## config.mk

```make
export PLATFORM = asap7
export DESIGN_NAME = hazard_ctrl
export DESIGN_NICKNAME = d
export VERILOG_FILES = /design/src/rtl/hazard_pkg.sv /design/src/rtl/hazard_fwd_sel.sv /design/src/rtl/hazard_ctrl.sv
export SDC_FILE = /design/constraint.sdc
export NUM_CORES = 1
export LEC_CHECK = 0
export BUFFER_PORTS_ARGS = -buffer_cell BUFx4_ASAP7_75t_R
export CORE_MARGIN = 1
export CORE_UTILIZATION = 45
export CORNER = BC
export DETAILED_ROUTE_END_ITERATION = 16
export HOLD_SLACK_MARGIN = 5.0
export PLACE_DENSITY_LB_ADDON = 0.15
export SLEW_MARGIN = 5
export SYNTH_ARGS = -nofsm -noshare
export SYNTH_HDL_FRONTEND = slang
export SYNTH_SLANG_ARGS = --single-unit
```

## constraint.sdc

```tcl
# times in ps, capacitances in fF
create_clock -name clk -period 180 [get_ports clk]
set_input_delay 9 -clock clk [delete_from_list [all_inputs] [get_ports clk]]
set_output_delay 9 -clock clk [all_outputs]
set_load 5 [all_outputs]
```

## src/rtl/hazard_pkg.sv

```systemverilog
// hazard_pkg: shared types for the pipeline hazard controller.
package hazard_pkg;

   localparam int unsigned RD_MAX_W  = 8;
   localparam int unsigned MUL_CNT_W = 4;

   typedef enum logic [1:0] {
      FWD_RF  = 2'b00,
      FWD_WB  = 2'b01,
      FWD_MEM = 2'b10
   } fwd_sel_t;

   // Shadow copy of one pipeline register's destination info
   typedef struct packed {
      logic                valid;
      logic                wr_en;
      logic [RD_MAX_W-1:0] rd;
      logic                is_load;
   } stage_entry_t;

   // True when the entry will write a nonzero register equal to addr
   function automatic logic entry_writes(input stage_entry_t e, input logic [RD_MAX_W-1:0] addr);
      return e.valid && e.wr_en && (e.rd != '0) && (e.rd == addr);
   endfunction

endpackage

```

## src/rtl/hazard_fwd_sel.sv

```systemverilog
// hazard_fwd_sel: operand bypass select for one EX operand; MEM wins over WB.
module hazard_fwd_sel
   import hazard_pkg::*;
(
   input  stage_entry_t        mem_e,
   input  stage_entry_t        wb_e,
   input  logic [RD_MAX_W-1:0] op_addr,
   input  logic                op_used,
   output fwd_sel_t            sel_c
);

   // Youngest matching producer supplies the operand
   always_comb begin
      sel_c = FWD_RF;
      if (op_used && entry_writes(mem_e, op_addr)) begin
         sel_c = FWD_MEM;
      end else if (op_used && entry_writes(wb_e, op_addr)) begin
         sel_c = FWD_WB;
      end
   end

endmodule

```

## src/rtl/hazard_ctrl.sv

```systemverilog
// hazard_ctrl: forwarding, load-use stall, branch flush and multi-cycle
// multiply interlock for a 5-stage pipeline.
// Optional multiply interlock is enabled by defining HAZARD_MUL_EN.
module hazard_ctrl
   import hazard_pkg::*;
#(
   parameter int unsigned REG_ADDR_W = 5,
   parameter int unsigned MUL_LAT    = 4
) (
   input  logic                  clk,
   input  logic                  rst_n,
   input  logic                  id_valid,
   input  logic                  id_uses_rs,
   input  logic                  id_uses_rt,
   input  logic                  id_wr_en,
   input  logic                  id_is_load,
   input  logic                  id_is_mul,
   input  logic [REG_ADDR_W-1:0] id_rs,
   input  logic [REG_ADDR_W-1:0] id_rt,
   input  logic [REG_ADDR_W-1:0] id_rd,
   input  logic                  ex_branch_taken,
   output logic [1:0]            fwd_a,
   output logic [1:0]            fwd_b,
   output logic                  pc_write,
   output logic                  ifid_write,
   output logic                  idex_write,
   output logic                  idex_bubble,
   output logic                  exmem_bubble,
   output logic                  ifid_flush,
   output logic                  mul_busy
);

   stage_entry_t          ex_q, ex_d, mem_q, mem_d, wb_q, wb_d;
   stage_entry_t          id_e;
   logic [REG_ADDR_W-1:0] ex_rs_q, ex_rs_d, ex_rt_q, ex_rt_d;
   logic                  ex_uses_rs_q, ex_uses_rs_d, ex_uses_rt_q, ex_uses_rt_d;
   logic                  load_use_c;
   logic                  mul_busy_c;
   fwd_sel_t              fwd_a_sel, fwd_b_sel;

   assign id_e = '{valid: id_valid, wr_en: id_wr_en, rd: RD_MAX_W'(id_rd), is_load: id_is_load};

   // Load in EX whose result a used ID operand needs
   assign load_use_c = id_valid && ex_q.is_load &&
                       ((id_uses_rs && entry_writes(ex_q, RD_MAX_W'(id_rs))) ||
                        (id_uses_rt && entry_writes(ex_q, RD_MAX_W'(id_rt))));

`ifdef HAZARD_MUL_EN
   logic [MUL_CNT_W-1:0] mul_cnt_q, mul_cnt_d;
   logic                 mul_start_c;

   assign mul_busy_c  = (mul_cnt_q != '0);
   assign mul_start_c = idex_write && !idex_bubble && id_valid && id_is_mul;

   // Remaining EX cycles of the multiply, excluding its final cycle
   always_comb begin
      mul_cnt_d = mul_cnt_q;
      if (mul_busy_c) begin
         mul_cnt_d = mul_cnt_q - MUL_CNT_W'(1);
      end else if (mul_start_c) begin
         mul_cnt_d = MUL_CNT_W'(MUL_LAT - 1);
      end
   end

   // Multiply counter register; reset aborts an in-flight multiply
   always_ff @(posedge clk) begin
      if (!rst_n) begin
         mul_cnt_q <= '0;
      end else begin
         mul_cnt_q <= mul_cnt_d;
      end
   end
`else
   localparam int unsigned unused_mul_lat = MUL_LAT;
   logic unused_mul;

   assign mul_busy_c = 1'b0;
   assign unused_mul = id_is_mul;
`endif

   assign mul_busy = mul_busy_c;

   // Stage enables and bubbles: multiply > branch > load-use
   always_comb begin
      pc_write     = 1'b1;
      ifid_write   = 1'b1;
      idex_write   = 1'b1;
      idex_bubble  = 1'b0;
      exmem_bubble = 1'b0;
      ifid_flush   = 1'b0;
      if (mul_busy_c) begin
         pc_write     = 1'b0;
         ifid_write   = 1'b0;
         idex_write   = 1'b0;
         exmem_bubble = 1'b1;
      end else if (ex_branch_taken) begin
         ifid_flush  = 1'b1;
         idex_bubble = 1'b1;
      end else if (load_use_c) begin
         pc_write    = 1'b0;
         ifid_write  = 1'b0;
         idex_bubble = 1'b1;
      end
   end

   // Shadow pipeline advance; EX holds while the multiply is busy
   always_comb begin
      ex_d         = ex_q;
      ex_rs_d      = ex_rs_q;
      ex_rt_d      = ex_rt_q;
      ex_uses_rs_d = ex_uses_rs_q;
      ex_uses_rt_d = ex_uses_rt_q;
      if (idex_write) begin
         if (idex_bubble) begin
            ex_d         = '0;
            ex_uses_rs_d = 1'b0;
            ex_uses_rt_d = 1'b0;
         end else begin
            ex_d         = id_e;
            ex_rs_d      = id_rs;
            ex_rt_d      = id_rt;
            ex_uses_rs_d = id_uses_rs;
            ex_uses_rt_d = id_uses_rt;
         end
      end
      mem_d = exmem_bubble ? '0 : ex_q;
      wb_d  = mem_q;
   end

   // Shadow pipeline registers
   always_ff @(posedge clk) begin
      if (!rst_n) begin
         ex_q         <= '0;
         mem_q        <= '0;
         wb_q         <= '0;
         ex_rs_q      <= '0;
         ex_rt_q      <= '0;
         ex_uses_rs_q <= 1'b0;
         ex_uses_rt_q <= 1'b0;
      end else begin
         ex_q         <= ex_d;
         mem_q        <= mem_d;
         wb_q         <= wb_d;
         ex_rs_q      <= ex_rs_d;
         ex_rt_q      <= ex_rt_d;
         ex_uses_rs_q <= ex_uses_rs_d;
         ex_uses_rt_q <= ex_uses_rt_d;
      end
   end

   hazard_fwd_sel u_fwd_a (
      .mem_e   (mem_q),
      .wb_e    (wb_q),
      .op_addr (RD_MAX_W'(ex_rs_q)),
      .op_used (ex_uses_rs_q),
      .sel_c   (fwd_a_sel)
   );

   hazard_fwd_sel u_fwd_b (
      .mem_e   (mem_q),
      .wb_e    (wb_q),
      .op_addr (RD_MAX_W'(ex_rt_q)),
      .op_used (ex_uses_rt_q),
      .sel_c   (fwd_b_sel)
   );

   assign fwd_a = fwd_a_sel;
   assign fwd_b = fwd_b_sel;

endmodule

```

## asap7_excerpts/config.mk

```make
# Some lines of asap7/config.mk
# The design's config.mk overrides what is set with ?=.
export DONT_USE_CELLS          = *x1p*_ASAP7* *xp*_ASAP7*
export DONT_USE_CELLS          += SDF* ICG*
export PLACE_DENSITY ?= 0.60
export MIN_ROUTING_LAYER       ?= M2
export MIN_CLK_ROUTING_LAYER   ?= M4
export MAX_ROUTING_LAYER       ?= M7
```

## asap7_excerpts/tech.lef

```lef
# Some lines of asap7/lef/asap7_tech_1x_201209.lef
LAYER M2
  TYPE ROUTING ;
  DIRECTION HORIZONTAL ;
  WIDTH 0.018 ;
  PITCH 0.045 0.036 ;
END M2
LAYER M3
  TYPE ROUTING ;
  DIRECTION VERTICAL ;
  PITCH 0.036 ;
  WIDTH 0.018 ;
END M3
LAYER M4
  TYPE ROUTING ;
  DIRECTION HORIZONTAL ;
  PITCH 0.048 ;
  WIDTH 0.024 ;
END M4
LAYER M5
  TYPE ROUTING ;
  DIRECTION VERTICAL ;
  PITCH 0.048 ;
  WIDTH 0.024 ;
END M5
LAYER M6
  TYPE ROUTING ;
  DIRECTION HORIZONTAL ;
  PITCH 0.064 ;
  WIDTH 0.032 ;
END M6
LAYER M7
  TYPE ROUTING ;
  DIRECTION VERTICAL ;
  PITCH 0.064 ;
  WIDTH 0.032 ;
  TYPE ROUTING ;
  DIRECTION VERTICAL ;
END M7
# Some lines of asap7/lef/asap7sc7p5t_28_R_1x_220121a.lef
SITE asap7sc7p5t
  CLASS CORE ;
  SIZE 0.054 BY 0.270 ;
END asap7sc7p5t
```

## asap7_excerpts/setRC.tcl

```tcl
# Some lines of asap7/setRC.tcl
# kohm/um and fF/um, for estimates until the routed wires are extracted.
set_layer_rc -layer M2 -resistance 4.62311E-02 -capacitance 1.84542E-01
set_layer_rc -layer M3 -resistance 3.63251E-02 -capacitance 1.53955E-01
set_layer_rc -layer M4 -resistance 2.03083E-02 -capacitance 1.89434E-01
set_layer_rc -layer M5 -resistance 1.93005E-02 -capacitance 1.71593E-01
set_layer_rc -layer M6 -resistance 1.18619E-02 -capacitance 1.76146E-01
set_layer_rc -layer M7 -resistance 1.25311E-02 -capacitance 1.47030E-01
set_wire_rc -signal -resistance 3.23151E-02 -capacitance 1.73323E-01
set_wire_rc -clock -resistance 5.13971E-02 -capacitance 1.44549E-01
```

## asap7_excerpts/cells.lib

```liberty
/* Excerpt of the cell library that the flow read, with its values unchanged. It holds, for a
   selection of cell families, the type with the most total area after synthesis of the first run.
   Some cells of the worst setup path after synthesis of the first run are included. Some of that
   path's arcs have their delay table, with only the index points near the path's slews and loads.
   Where several tables fit an arc's edges, the slowest sets its delay; tables that set no delay on
   this path are left out. The other tables are samples, cut to their first index points. All files
   have the units and conditions of the first. Everything else is left out. */
/* asap7/lib/NLDM/asap7sc7p5t_AO_RVT_FF_nldm_211120.lib.gz */
library (asap7sc7p5t_AO_RVT_FF_nldm_211120) {
  delay_model : table_lookup;
  capacitive_load_unit (1,ff);
  leakage_power_unit : "1pW";
  time_unit : "1ps";
  voltage_unit : "1V";
  nom_temperature : 0;
  nom_voltage : 0.77;
  operating_conditions (PVT_0P77V_0C) {
    process : 1;
    temperature : 0;
    voltage : 0.77;
  }
  cell (AO32x1_ASAP7_75t_R) {
    area : 0.11664;
    leakage_power () {
      value : 81.0493;
    }
    pin (Y) {
      direction : output;
      function : "(A1 * A2 * A3) + (B1 * B2)";
    }
    pin (A1) {
      direction : input;
      capacitance : 0.555933;
    }
    pin (A2) {
      direction : input;
      capacitance : 0.469737;
    }
    pin (A3) {
      direction : input;
      capacitance : 0.517448;
    }
    pin (B1) {
      direction : input;
      capacitance : 0.485909;
    }
    pin (B2) {
      direction : input;
      capacitance : 0.443089;
    }
  }
}
/* asap7/lib/NLDM/asap7sc7p5t_INVBUF_RVT_FF_nldm_220122.lib.gz */
library (asap7sc7p5t_INVBUF_RVT_FF_nldm_211120) {
  lu_table_template (delay_template_7x7_x1) {
    variable_1 : input_net_transition;
    variable_2 : total_output_net_capacitance;
  }
  cell (BUFx2_ASAP7_75t_R) {
    area : 0.0729;
    pin (Y) {
      direction : output;
      function : "A";
      timing () {
        related_pin : "A";
        timing_sense : positive_unate;
        timing_type : combinational;
        cell_fall (delay_template_7x7_x1) {
          index_1 ("5, 10, 20");
          index_2 ("2.88, 5.76");
          values ( \
            "15.6055, 19.421", \
            "17.2451, 21.0313", \
            "20.3794, 24.1683" \
          );
        }
      }
    }
    pin (A) {
      direction : input;
      capacitance : 0.577042;
    }
  }
}
/* asap7/lib/NLDM/asap7sc7p5t_OA_RVT_FF_nldm_211120.lib.gz */
library (asap7sc7p5t_OA_RVT_FF_nldm_211120) {
  lu_table_template (delay_template_7x7_x1) {
    variable_1 : input_net_transition;
    variable_2 : total_output_net_capacitance;
  }
  cell (OAI21x1_ASAP7_75t_R) {
    area : 0.11664;
    pin (Y) {
      direction : output;
      function : "(!A1 * !A2) + (!B)";
      timing () {
        related_pin : "A1";
        timing_sense : negative_unate;
        timing_type : combinational;
        cell_fall (delay_template_7x7_x1) {
          index_1 ("5, 10, 20");
          index_2 ("1.44, 2.88, 5.76");
          values ( \
            "7.29546, 10.2493, 16.0363", \
            "8.20331, 11.2231, 17.0461", \
            "9.48916, 12.9308, 18.9553" \
          );
        }
      }
    }
    pin (A1) {
      direction : input;
      capacitance : 1.23921;
    }
    pin (A2) {
      direction : input;
      capacitance : 1.07892;
    }
    pin (B) {
      direction : input;
      capacitance : 1.37889;
    }
  }
}
/* asap7/lib/NLDM/asap7sc7p5t_SIMPLE_RVT_FF_nldm_211120.lib.gz */
library (asap7sc7p5t_SIMPLE_RVT_FF_nldm_250407) {
  lu_table_template (delay_template_7x7) {
    variable_1 : input_net_transition;
    variable_2 : total_output_net_capacitance;
  }
  power_lut_template (power_template_7x7) {
    variable_1 : input_transition_time;
    variable_2 : total_output_net_capacitance;
  }
  cell (AND3x2_ASAP7_75t_R) {
    area : 0.10206;
    cell_leakage_power : 87.8077;
    leakage_power () {
      value : 87.8077;
    }
    pin (Y) {
      direction : output;
      function : "(A * B * C)";
    }
    pin (A) {
      direction : input;
      capacitance : 0.654126;
    }
    pin (B) {
      direction : input;
      capacitance : 0.612335;
    }
    pin (C) {
      direction : input;
      capacitance : 0.645518;
    }
  }
  cell (AND3x4_ASAP7_75t_R) {
    area : 0.20412;
    pin (Y) {
      direction : output;
      function : "(A * B * C)";
      timing () {
        related_pin : "B";
        timing_sense : positive_unate;
        timing_type : combinational;
        cell_rise (delay_template_7x7) {
          index_1 ("10, 20");
          index_2 ("2.88, 5.76");
          values ( \
            "21.4105, 24.361", \
            "23.5079, 26.4497" \
          );
        }
      }
    }
    pin (A) {
      direction : input;
      capacitance : 1.08526;
    }
    pin (B) {
      direction : input;
      capacitance : 1.04071;
    }
    pin (C) {
      direction : input;
      capacitance : 1.07619;
    }
  }
  cell (AND4x1_ASAP7_75t_R) {
    area : 0.10206;
    pin (Y) {
      direction : output;
      function : "(A * B * C * D)";
      timing () {
        related_pin : "C";
        timing_sense : positive_unate;
        timing_type : combinational;
        cell_rise (delay_template_7x7) {
          index_1 ("5, 10, 20");
          index_2 ("0.72, 1.44");
          values ( \
            "21.228, 24.1138", \
            "21.9798, 24.868", \
            "23.4164, 26.2972" \
          );
        }
      }
    }
    pin (A) {
      direction : input;
      capacitance : 0.65759;
    }
    pin (B) {
      direction : input;
      capacitance : 0.613859;
    }
    pin (C) {
      direction : input;
      capacitance : 0.612111;
    }
    pin (D) {
      direction : input;
      capacitance : 0.630056;
    }
  }
  cell (NOR2x1_ASAP7_75t_R) {
    area : 0.08748;
    cell_leakage_power : 45.8729;
    leakage_power () {
      value : 45.8729;
    }
    pin (Y) {
      direction : output;
      function : "(!A * !B)";
      internal_power () {
        related_pin : "B";
        rise_power (power_template_7x7) {
          index_1 ("5, 10, 20");
          index_2 ("0.72, 1.44");
          values ( \
            "0.582777, 0.596245", \
            "0.567803, 0.578972", \
            "0.565157, 0.570824" \
          );
        }
      }
    }
    pin (A) {
      direction : input;
      capacitance : 1.08944;
    }
    pin (B) {
      direction : input;
      capacitance : 1.10419;
    }
  }
  cell (OR2x2_ASAP7_75t_R) {
    area : 0.08748;
    pin (Y) {
      direction : output;
      function : "(A) + (B)";
      timing () {
        related_pin : "B";
        timing_sense : positive_unate;
        timing_type : combinational;
        cell_fall (delay_template_7x7) {
          index_1 ("10, 20, 40");
          index_2 ("1.44, 2.88, 5.76, 11.52");
          values ( \
            "17.7157, 20.1673, 24.2669, 31.485", \
            "20.7449, 23.1828, 27.2918, 34.5244", \
            "25.3558, 27.8826, 32.067, 39.4018" \
          );
        }
      }
    }
    pin (A) {
      direction : input;
      capacitance : 0.574119;
    }
    pin (B) {
      direction : input;
      capacitance : 0.572042;
    }
  }
  cell (XOR2x1_ASAP7_75t_R) {
    area : 0.17496;
    pin (Y) {
      direction : output;
      function : "(A * !B) + (!A * B)";
      timing () {
        related_pin : "B";
        timing_sense : positive_unate;
        timing_type : combinational;
        when : "!A";
        cell_rise (delay_template_7x7) {
          index_1 ("10, 20, 40, 80");
          index_2 ("0.72, 1.44, 2.88");
          values ( \
            "14.7802, 16.7074, 20.405", \
            "16.7028, 18.7044, 22.4823", \
            "19.6192, 21.6052, 25.3571", \
            "23.1533, 25.1838, 28.9922" \
          );
        }
      }
    }
    pin (A) {
      direction : input;
      capacitance : 1.70045;
    }
    pin (B) {
      direction : input;
      capacitance : 1.69692;
    }
  }
  cell (XOR2x2_ASAP7_75t_R) {
    area : 0.16038;
    cell_leakage_power : 157.72;
    leakage_power () {
      value : 157.72;
    }
    pin (Y) {
      direction : output;
      function : "(A * !B) + (!A * B)";
    }
    pin (A) {
      direction : input;
      capacitance : 0.995826;
    }
    pin (B) {
      direction : input;
      capacitance : 1.08174;
    }
  }
}
/* asap7/lib/NLDM/asap7sc7p5t_SEQ_RVT_FF_nldm_220123.lib */
library (asap7sc7p5t_SEQ_RVT_FF_nldm_220123) {
  lu_table_template (delay_template_7x7) {
    variable_1 : input_net_transition;
    variable_2 : total_output_net_capacitance;
  }
  power_lut_template (passive_power_template_7x1) {
    variable_1 : input_transition_time;
  }
  cell (DFFHQNx1_ASAP7_75t_R) {
    area : 0.2916;
    leakage_power () {
      value : 150.698;
    }
    pin (QN) {
      direction : output;
      function : "IQN";
      timing () {
        related_pin : "CLK";
        timing_sense : non_unate;
        timing_type : rising_edge;
        cell_rise (delay_template_7x7) {
          index_1 ("5, 10, 20");
          index_2 ("1.44, 2.88, 5.76");
          values ( \
            "37.0862, 42.5329, 51.6495", \
            "38.6193, 44.0722, 53.2093", \
            "41.225, 46.6707, 55.7888" \
          );
        }
      }
    }
    pin (CLK) {
      direction : input;
      capacitance : 0.52201;
      internal_power () {
        when : "(!D * !QN)";
        fall_power (passive_power_template_7x1) {
          index_1 ("5, 10");
          values ( \
            "0.729938, 0.724046" \
          );
        }
      }
    }
    pin (D) {
      direction : input;
      capacitance : 0.62135;
    }
    ff (IQN,IQNN) {
      clocked_on : "CLK";
      next_state : "!D";
    }
  }
}
```

# Use of the excerpt's cells after synthesis of the first run
# synth_cell_usage
lib_cell	count	area_um2
DFFHQNx1	34	9.914
NOR2x1	23	2.012
XOR2x2	12	1.925
AO32x1	10	1.166
AND3x2	10	1.021
XOR2x1	4	0.700
BUFx2	9	0.656
AND4x1	4	0.408
AND3x4	1	0.204
OR2x2	2	0.175
OAI21x1	1	0.117
types not in the excerpt (23)	100	10.483
all cells	210	28.781

# Worst setup path after synthesis of the first run, arc by arc
# OpenSTA, ideal clock, no wires.
# synth_launch
kind	flip-flop to output port
launch_clk_at_ps	0.0
# synth_path_arcs
lib_cell	pins	edges	in_slew_ps	fanout	load_cap_fF	arc_delay_ps	t_out_ps
DFFHQNx1	CLK to QN	rise to rise	0.0	5	4.88	47.3	47.3
XOR2x1	B to Y	rise to rise	37.1	1	0.61	18.9	66.2
AND4x1	C to Y	rise to rise	13.2	1	1.04	23.7	89.9
AND3x4	B to Y	rise to rise	12.3	3	4.53	23.6	113.5
OAI21x1	A1 to Y	rise to fall	13.0	3	2.50	10.9	124.4
OR2x2	B to Y	fall to fall	16.8	2	5.58	26.1	150.5
BUFx2	A to Y	fall to fall	18.1	1	5.00	22.6	173.1
# synth_path_end
arrival_ps	173.1
required_time_ps	171.0
setup_slack_ps	-2.1

==> flow_summary_export.csv, run 1 <==
group,metric,value,unit
clocking,htree_levels,2,
die,core,62.2,sq um
worst_setup_path,crit_path_max_fanout,3,
final_layout,area_delta_synth_final,35.4,%
die,dieArea,99.9,sq um
sta,holdWs,6.79,ps
synth,netlist_instances,210,
detailed_routing,detail-route-antenna-nets,0,
sta,hold_viol,0,
final_layout,fin_nets,316,
sta,maxSlewViolCount,0,
die,dieWidth,10.0,um
final_layout,multi_input_area,16.6,sq um
global_route,grt.total_usage,0.0764,
final_layout,stdcell_count,351,
final_layout,drive_above_1_share,0.570,
sta,rsz0062_at_grt,"true",
clocking,clk_path_buf_depth,2,
synth,synth-async-reset-ratio,0,
final_layout,fillers,332,
clocking,cts.sinks,34,
power,power,637,uW
detailed_routing,route.vias.total,2100,
global_route,grt_max_degree,30,
worst_setup_path,crit_type,"reg -> out",
detailed_routing,via_per_inst,5.98,
run_status,status,"finished, violations left",
place,dp_cells,309,
detailed_routing,wl_per_cell,1.67,um
worst_setup_path,startpoint_type,"flip-flop",
detailed_routing,drtIter0Drc,42,
place,place.gp.congestion,0.544,
sta,min_period,219,ps
die,die_y,10.0,um
detailed_routing,drc,0,
synth,ys_types,34,
clocking,path_clk_slew,25,ps
synth,avgSynthCellArea,0.137,sq um
synth,ys.flop_type,"DFFHQNx1",
worst_setup_path,end_kind,"output pin",
detailed_routing,first_pass_iters,4,
final_layout,diodes,0,
global_route,grt_pass1_wl,959,um
clocking,root_buffer,"BUFx2",
sta,worst_slack,-39.3,ps
detailed_routing,finalWirelength,587,um
sta,clock_skew,2.76,ps
synth,synth_area,28.8,sq um
synth,yosysSeqAreaShare,0.344,
job,max-cap-violations,0,
clocking,clk_latency,38,ps
power,peakVddDrop,5.13,mV
min_path,hp-class,"in -> reg",
worst_setup_path,critPathRequiredTime,171,ps
clocking,cts_made_buffers,5,
final_layout,final_core_util,0.627,
sta,relSlewSlack,0.874,
sta,max_freq,4.56,GHz
place,hpwl,432,um
sta,fin_tns_setup,-549,ps
worst_setup_path,cp.arrival,210,ps
die,initial_core_util,0.463,
clocking,cts_tree,"done",
global_route,overflow,0,
sta,setup_viol_count_final,27,
power,pwr_density_cell,16400,mW/mm^2
sta,final.period_utilization,1.22,
synth,synth-seq-cells,34,
die,core.rowCount,29,
power,p_leak,0.0287,uW
final_layout,seq_area,10.0,sq um
run_status,violations,"negative setup slack",
global_route,grt_pass1_vias,2090,
die,ioPinCount,35,
place,port_buffers,30,
sta,worst_pin_slew,40.3,ps
synth,yosysWarnings,1,
-- cells by family (layout without fill, tap and decap cells) --
group,count (synthesis),after routing,synth area share
XOR/XNOR,26,26,0.147
buffers and inverters,36,118,0.0871
AO/OA/AOI/OAI,26,26,0.108
flip-flops,34,34,0.344
other,2,3,0.00304
AND/OR/NAND/NOR,86,86,0.311
-- final timing paths --
kind	startpoint	endpoint	slack [ps]	depth (start not counted)
min reg2reg	mem_q[9]	wb_q[9]	35	1
max	ex_q[1]	ifid_write	-39	7
max reg2reg	ex_q[1]	ex_q[9]	-25	9
min	id_is_load	ex_q[0]	7	4
-- stage by stage --
stage / setup slack (ps) / instance area, sq um
floorplan: 1.34 / 28.9
global placement: -2.74 / 34.6
detailed placement: -3.41 / 34.6
CTS: -38.6 / 38.4
global route: -46.3 / 39.0
finish: -39.3 / 39.0
-- repair_timing --
item	CTS	global route
pin swaps	19	3
setup endpoints to repair	21	27
resized for setup	29	8
hold endpoints to repair	11	0
hold buffers	22	0
setup buffers	8	3
gates cloned	2	0
-- per-layer routing --
| metal | wire length, um | GRT usage | vias up |
|---|---|---|---|
| M1 | - | - | 866 |
| M2 | 226 | 0.162 | 1115 |
| M3 | 296 | 0.162 | 102 |
| M4 | 51 | 0.0263 | 17 |
| M5 | 12 | 0.0176 | 0 |
| M6 | 0 | 0 | 0 |
| M7 | 0 | 0 | - |
-- where the power goes --
| group | switching (uW) | internal (uW) | total [uW] | leakage [uW] |
|---|---|---|---|---|
| clock network | 104 | 57.0 | 161 | 0.000402 |
| registers | 14.8 | 299 | 314 | 0.00581 |
| logic | 59.1 | 103 | 162 | 0.0225 |
| total | 178 | 459 | 637 | 0.0287 |
-- worst max-delay path, stage by stage, from the launching register on --
cell      delay [ps]
DFFHQNx1          41
BUFx3             17
XOR2x1            16
OA211x2           28
AND3x4            19
OAI21x1           14
OR2x2             20
BUFx6f            15
-- Yosys cell counts (2+ instances only) --
| cell type | number | area (sq um) |
|---|---|---|
| DFFHQNx1 | 34 | 9.91 |
| NOR2x1 | 23 | 2.01 |
| INVx1 | 20 | 0.875 |
| XOR2x2 | 12 | 1.92 |
| AND3x2 | 10 | 1.02 |
| AO32x1 | 10 | 1.17 |
| NAND2x1 | 10 | 0.875 |
| NOR3x1 | 10 | 1.60 |
| OA21x2 | 10 | 1.02 |
| OR3x2 | 10 | 1.02 |
| XNOR2x2 | 10 | 1.60 |
| BUFx2 | 9 | 0.656 |
| OR4x1 | 5 | 0.510 |
| AND4x1 | 4 | 0.408 |
| AND5x1 | 4 | 0.467 |
| XOR2x1 | 4 | 0.700 |
| AND2x2 | 3 | 0.262 |
| BUFx6f | 3 | 0.437 |
| BUFx3 | 2 | 0.175 |
| OR2x2 | 2 | 0.175 |
| OR3x1 | 2 | 0.175 |
-- final cells by class --
cell class	count	share of cell area
Tap cell	58	0.0434
Sequential cell	34	0.257
Clock inverter	2	0.00374
Clock buffer	6	0.0124
Multi-Input combinational cell	138	0.425
Inverter	20	0.0225
Tie cell	3	0.00337
Timing Repair Buffer	90	0.232
-- registers in the layout (all words and copies together) (netlist names) --
name	flops
ex_rs_q	5
mem_q	7
ex_uses_rt_q	1
ex_uses_rs_q	1
wb_q	7
ex_rt_q	5
ex_q	8
-- layout by cell type (no fill, tap or decap), types with 12 or more instances in the layout --
cell	netlist	layout
BUFx2	9	27
BUFx3	2	27
BUFx4	1	23
BUFx6f	3	17
DFFHQNx1	34	27
INVx1	20	20
NOR2x1	23	23
XOR2x2	12	12
Note: power is estimated with default switching activity, not from simulation.
==> run 2, diff against run 1 <==
--- a/config.mk
+++ b/config.mk
@@ -11,7 +11,7 @@
 export CORNER = BC
 export DETAILED_ROUTE_END_ITERATION = 16
 export HOLD_SLACK_MARGIN = 5.0
-export PLACE_DENSITY_LB_ADDON = 0.15
+export PLACE_DENSITY = 0.76
 export SLEW_MARGIN = 5
 export SYNTH_ARGS = -nofsm -noshare
 export SYNTH_HDL_FRONTEND = slang
==> run 2 against run 1 <==
The flow still finishes with violations (negative setup slack). Die area unchanged. Core utilization decreased by 0.28 points. Sequential power hardly changed. Final area is 0.45% lower. Total power is 0.10% lower. Largest cell class unchanged.
==> flow_summary_export.csv, run 2 (same netlist as run 1, synthesis figures left out) <==
group,metric,value,unit
sta,min_period,219,ps
place,post_dp_cell_area,34.4,sq um
final_layout,area_delta_synth_final,34.8,%
worst_setup_path,startpoint_type,"flip-flop",
die,initial_core_util,0.463,
clocking,cts_tree,"done",
detailed_routing,detail-route-antenna-nets,0,
die,dieWidth,10.0,um
worst_setup_path,end_kind,"output pin",
final_layout,final_core_util,0.624,
sta,clock_skew,3.73,ps
global_route,grt.total_usage,0.0765,
die,core.rowCount,29,
detailed_routing,drc,0,
run_status,violations,"negative setup slack",
clocking,clk_path_buf_depth,2,
global_route,overflow,0,
final_layout,fin_nets,317,
worst_setup_path,crit_path_max_fanout,3,
sta,maxSlewViolCount,0,
detailed_routing,route.vias.total,2118,
global_route,grt_pass1_vias,2174,
clocking,clk_latency,38,ps
sta,relSlewSlack,0.719,
global_route,grt_max_degree,30,
sta,hold_viol,0,
clocking,cts_made_buffers,5,
job,max-cap-violations,0,
final_layout,final_cell_mix,"30 x DFFHQNx1, 29 x BUFx2, 29 x BUFx3",
detailed_routing,finalWirelength,606,um
final_layout,largest_reg_flops,8,
die,dieArea,99.9,sq um
detailed_routing,first_pass_iters,4,
power,p_leak,0.0280,uW
clocking,cts.sinks,34,
place,hpwl,421,um
final_layout,diodes,0,
sta,rsz0062_at_grt,"true",
power,power,636,uW
detailed_routing,wl_per_cell,1.72,um
clocking,htree_levels,2,
die,die_y,10.0,um
final_layout,top_register,"ex_q",
place,place.gp.congestion,0.550,
sta,final.period_utilization,1.22,
sta,max_freq,4.56,GHz
worst_setup_path,cp.arrival,210,ps
final_layout,final_area,38.8,sq um
sta,worst_slack,-39.1,ps
power,pwr_density_cell,16400,mW/mm^2
worst_setup_path,crit_type,"reg -> out",
final_layout,top_regs,"ex_q (8), mem_q (7), wb_q (7)",
sta,fin_tns_setup,-341,ps
clocking,path_clk_slew,27,ps
sta,setup_viol_count_final,27,
final_layout,fillers,306,
clocking,root_buffer,"BUFx2",
place,dp_slack,-2.72,ps
detailed_routing,via_per_inst,6.02,
min_path,hp-class,"in -> reg",
detailed_routing,drtIter0Drc,30,
place,port_buffers,30,
die,ioPinCount,35,
final_layout,layout_commonest_cell,"DFFHQNx1",
worst_setup_path,critPathRequiredTime,171,ps
global_route,grt_pass1_wl,967,um
sta,worst_pin_slew,90.1,ps
power,peakVddDrop,4.95,mV
run_status,status,"finished, violations left",
final_layout,drive_above_1_share,0.558,
die,core,62.2,sq um
==> run 2: path summary, 6_finish.rpt <==
path,startpoint,endpoint,slack [ps],cells after the start
setup / recovery,ex_q[1],ifid_write,-39,7
hold / removal,id_is_load,ex_q[0],7,4
setup reg to reg,ex_q[1],ex_q[2],-9,8
hold reg to reg,mem_q[9],wb_q[9],37,1
==> run 2: metal layers <==
| layer | wire (um) | track usage |
|---|---|---|
| M7 | 0 | 0 |
| M6 | 0 | 0 |
| M5 | 19 | 0.0236 |
| M4 | 55 | 0.0234 |
| M3 | 314 | 0.167 |
| M2 | 216 | 0.154 |
==> run 2: metrics by stage <==
step	instances	hold slack [ps]
floorplan	211	8.46
global placement	308	26.1
global route	352	5.06
finish	352	6.50
detailed placement	308	26.0
CTS	350	5.22
==> run 2: power by group <==
group | total, uW | leakage, uW | switching, uW | internal, uW
sequential | 315 | 0.00568 | 15.5 | 299
clock | 158 | 0.000397 | 109 | 48.7
combinational | 164 | 0.0220 | 59.8 | 104
==> run 2: cell type report <==
type | count | area, sq um | area share
well taps | 58 | 1.69 | 0.0436
multi-input cells | 138 | 16.5 | 0.426
repair buffers | 91 | 9.00 | 0.232
flip-flops and latches | 34 | 9.97 | 0.257
clock buffers | 5 | 0.365 | 0.00940
inverters | 20 | 0.875 | 0.0226
tie cells | 3 | 0.131 | 0.00338
clock inverters | 3 | 0.248 | 0.00639
==> run 2: timing repair <==
action                                 in CTS  in global routing
setup endpoints to repair                  19                 27
cloned                                      1                  0
pin swaps                                  19                  0
endpoints found under the hold margin      11                  2
gates resized for setup                    26                  1
setup buffers                              11                  0
hold buffers                               22                  2
==> run 2: critical path, cell delays in order, from the launching register on <==
cell,delay [ps]
DFFHQNx1,45
BUFx3,19
AND5x1,17
OR4x1,28
INVx1,10
OAI21x1,13
OR2x2,21
BUFx4f,16
==> run 3, diff against run 2 <==
--- a/config.mk
+++ b/config.mk
@@ -6,10 +6,12 @@
 export NUM_CORES = 1
 export LEC_CHECK = 0
 export BUFFER_PORTS_ARGS = -buffer_cell BUFx4_ASAP7_75t_R
+export CORE_ASPECT_RATIO = 0.6
 export CORE_MARGIN = 1
 export CORE_UTILIZATION = 45
 export CORNER = BC
 export DETAILED_ROUTE_END_ITERATION = 16
+export GPL_TIMING_DRIVEN = 1
 export HOLD_SLACK_MARGIN = 5.0
 export PLACE_DENSITY = 0.76
 export SLEW_MARGIN = 5
==> run 3 against run 2 <==
Count of clock-buffer cells in the layout stayed put. Final area is 1.2% lower. Highest routed layer unchanged. Setup slack got worse by 1.5 ps. Core utilization grew 0.50 points. First-iteration DRC count up 110%. Largest cell class unchanged. The run still ends with negative setup slack unresolved.
==> flow_summary_export.csv, run 3 (same netlist as run 1, synthesis figures left out) <==
group,metric,value,unit
final_layout,final_cell_mix,"29 x BUFx3, 28 x DFFHQNx1, 27 x BUFx2",
power,power,641,uW
final_layout,diodes,0,
die,core.rowCount,22,
detailed_routing,via_per_inst,6.55,
sta,worst_pin_slew,69.2,ps
clocking,clk_latency,39,ps
clocking,cts_tree,"done",
place,port_buffers,30,
worst_setup_path,crit_type,"reg -> out",
global_route,grt_pass1_wl,1010,um
clocking,htree_levels,2,
worst_setup_path,cp_slowest_cell,"DFFHQNx1",
sta,holdWs,6.62,ps
detailed_routing,detail-route-antenna-nets,0,
worst_setup_path,reg2regPathDepth,8,
detailed_routing,finalWirelength,636,um
global_route,overflow,0,
final_layout,fin_nets,317,
worst_setup_path,startpoint_type,"flip-flop",
worst_setup_path,critical-path-max-stage-delay,51,ps
detailed_routing,drc,0,
final_layout,top_register,"ex_q",
worst_setup_path,crit_path_max_fanout,4,
detailed_routing,first_pass_iters,4,
final_layout,top_regs,"ex_q (8), mem_q (7), wb_q (7)",
worst_setup_path,reg2reg_from,"ex_q[1]",
worst_setup_path,r2r-end,"ex_rt_q[2]",
sta,min_period,221,ps
die,die_y,8.19,um
clocking,clk_path_buf_depth,2,
global_route,grt_pass1_vias,2094,
clocking,cts_made_buffers,5,
final_layout,largest_reg_flops,8,
sta,rsz0062_at_grt,"true",
sta,max_freq,4.53,GHz
run_status,status,"finished, violations left",
final_layout,layout_commonest_cell,"BUFx3",
final_layout,final_area,38.3,sq um
sta,clock_skew,2.69,ps
place,post_dp_cell_area,34.1,sq um
sta,setup_viol_count_final,26,
die,core,60.9,sq um
worst_setup_path,cp.arrival,212,ps
run_status,violations,"negative setup slack",
worst_setup_path,rrSetupSlack,-22,ps
min_path,hp-class,"in -> reg",
worst_setup_path,critPathRequiredTime,171,ps
power,p_leak,0.0284,uW
sta,relSlewSlack,0.784,
sta,maxSlewViolCount,0,
sta,worst_slack,-40.6,ps
worst_setup_path,path_cells,"XOR2x1 -> OA211x2 -> AND3x4 -> OAI21x1 -> OR2x2 -> BUFx6f",
die,dieArea,101,sq um
global_route,grt_max_degree,22,
die,dieWidth,12.3,um
worst_setup_path,end_kind,"output pin",
sta,final.period_utilization,1.23,
worst_setup_path,crit_start,"ex_q[1]",
final_layout,stdcell_count,338,
job,max-cap-violations,0,
place,dp_cells,295,
detailed_routing,wl_per_cell,1.88,um
detailed_routing,route.vias.total,2215,
power,peakVddDrop,8.24,mV
min_path,hp-start,"id_rd[2]",
final_layout,drive_above_1_share,0.561,
clocking,root_buffer,"BUFx2",
power,pwr_density_cell,16700,mW/mm^2
sta,hold_viol,0,
final_layout,area_delta_synth_final,33.2,%
place,hpwl,452,um
die,initial_core_util,0.472,
worst_setup_path,endpoint,"ifid_write",
clocking,cts.sinks,34,
detailed_routing,drtIter0Drc,64,
place,place.gp.congestion,0.543,
clocking,path_clk_slew,27,ps
global_route,grt.total_usage,0.0798,
die,ioPinCount,35,
[run 3: cell count changes in the layout (fill, tap and decap cells not counted)]
| cell | delta |
|---|---|
| DFFHQNx1 | -2 |
| BUFx4f | -1 |
| NOR3x2 | -1 |
| BUFx2 | -2 |
| BUFx6f | +4 |
| BUFx12f | -1 |
| DFFHQNx2 | +2 |
| NOR3x1 | +1 |
[run 3: cell type report]
class                      count  area, sq um
fill                         301         22.6
multi-input combinational    138         16.4
sequential                    34         10.0
timing repair buffer          91         9.05
tap                           44         1.28
inverter                      20        0.875
clock buffer                   5        0.365
clock inverter                 3        0.248
tie                            3        0.131
[run 3: how the worst min path moves through the flow]
| stage | endpoint | slack (ps) | cells past startpoint |
|---|---|---|---|
| 6_report | ex_q[3] | 7 | 4 |
| 5_1_grt | ex_q[0] | 5 | 4 |
| 3_5_place_dp | ex_q[0] | 26 | 2 |
| 3_3_place_gp | ex_q[0] | 26 | 2 |
| 2_1_floorplan | ex_q[0] | 8 | 1 |
| 4_1_cts | ex_q[0] | 6 | 4 |
[run 3: stage by stage]
stage          TNS (ps)  utilization  worst slack [ps]
2_1_floorplan         0            -              1.34
3_3_place_gp      -36.8        0.559             -4.79
3_5_place_dp      -70.5        0.559             -8.07
4_1_cts            -444        0.619             -40.5
5_1_grt            -632        0.629             -46.1
6_report           -523        0.629             -40.6
[run 3: repair_timing]
item,4_1_cts,5_1_grt
hold endpoints to repair,11,0
pin swaps,24,5
setup endpoints to repair,16,26
cloned,1,1
setup buffers,8,3
hold buffers,22,0
gates resized for setup,27,7
[run 3: per-layer routing]
| layer | up-vias | wire length, um | global-route usage | share of wire |
|---|---|---|---|---|
| M1 | 870 | - | - | - |
| M2 | 1165 | 260 | 0.199 | 0.41 |
| M3 | 163 | 292 | 0.149 | 0.46 |
| M4 | 17 | 69 | 0.0273 | 0.11 |
| M5 | 0 | 15 | 0.0147 | 0.024 |
| M6 | 0 | 0 | 0 | 0 |
| M7 | - | 0 | 0 | 0 |
[run 3: power by group]
| part | switching, uW | leakage [uW] | total (uW) | internal (uW) |
|---|---|---|---|---|
| sequential | 15.3 | 0.00577 | 315 | 299 |
| combinational | 60.8 | 0.0222 | 163 | 103 |
| clock | 114 | 0.000397 | 163 | 49.0 |
[run 3: critical path: cells and delay by family, from the launching register on]
| family | cells | cell delay [ps] |
|---|---|---|
| AND/OR/NAND/NOR | 2 | 41 |
| flip-flops | 1 | 51 |
| XOR/XNOR | 1 | 22 |
| buffers and inverters | 1 | 15 |
| AO/OA/AOI/OAI | 2 | 43 |
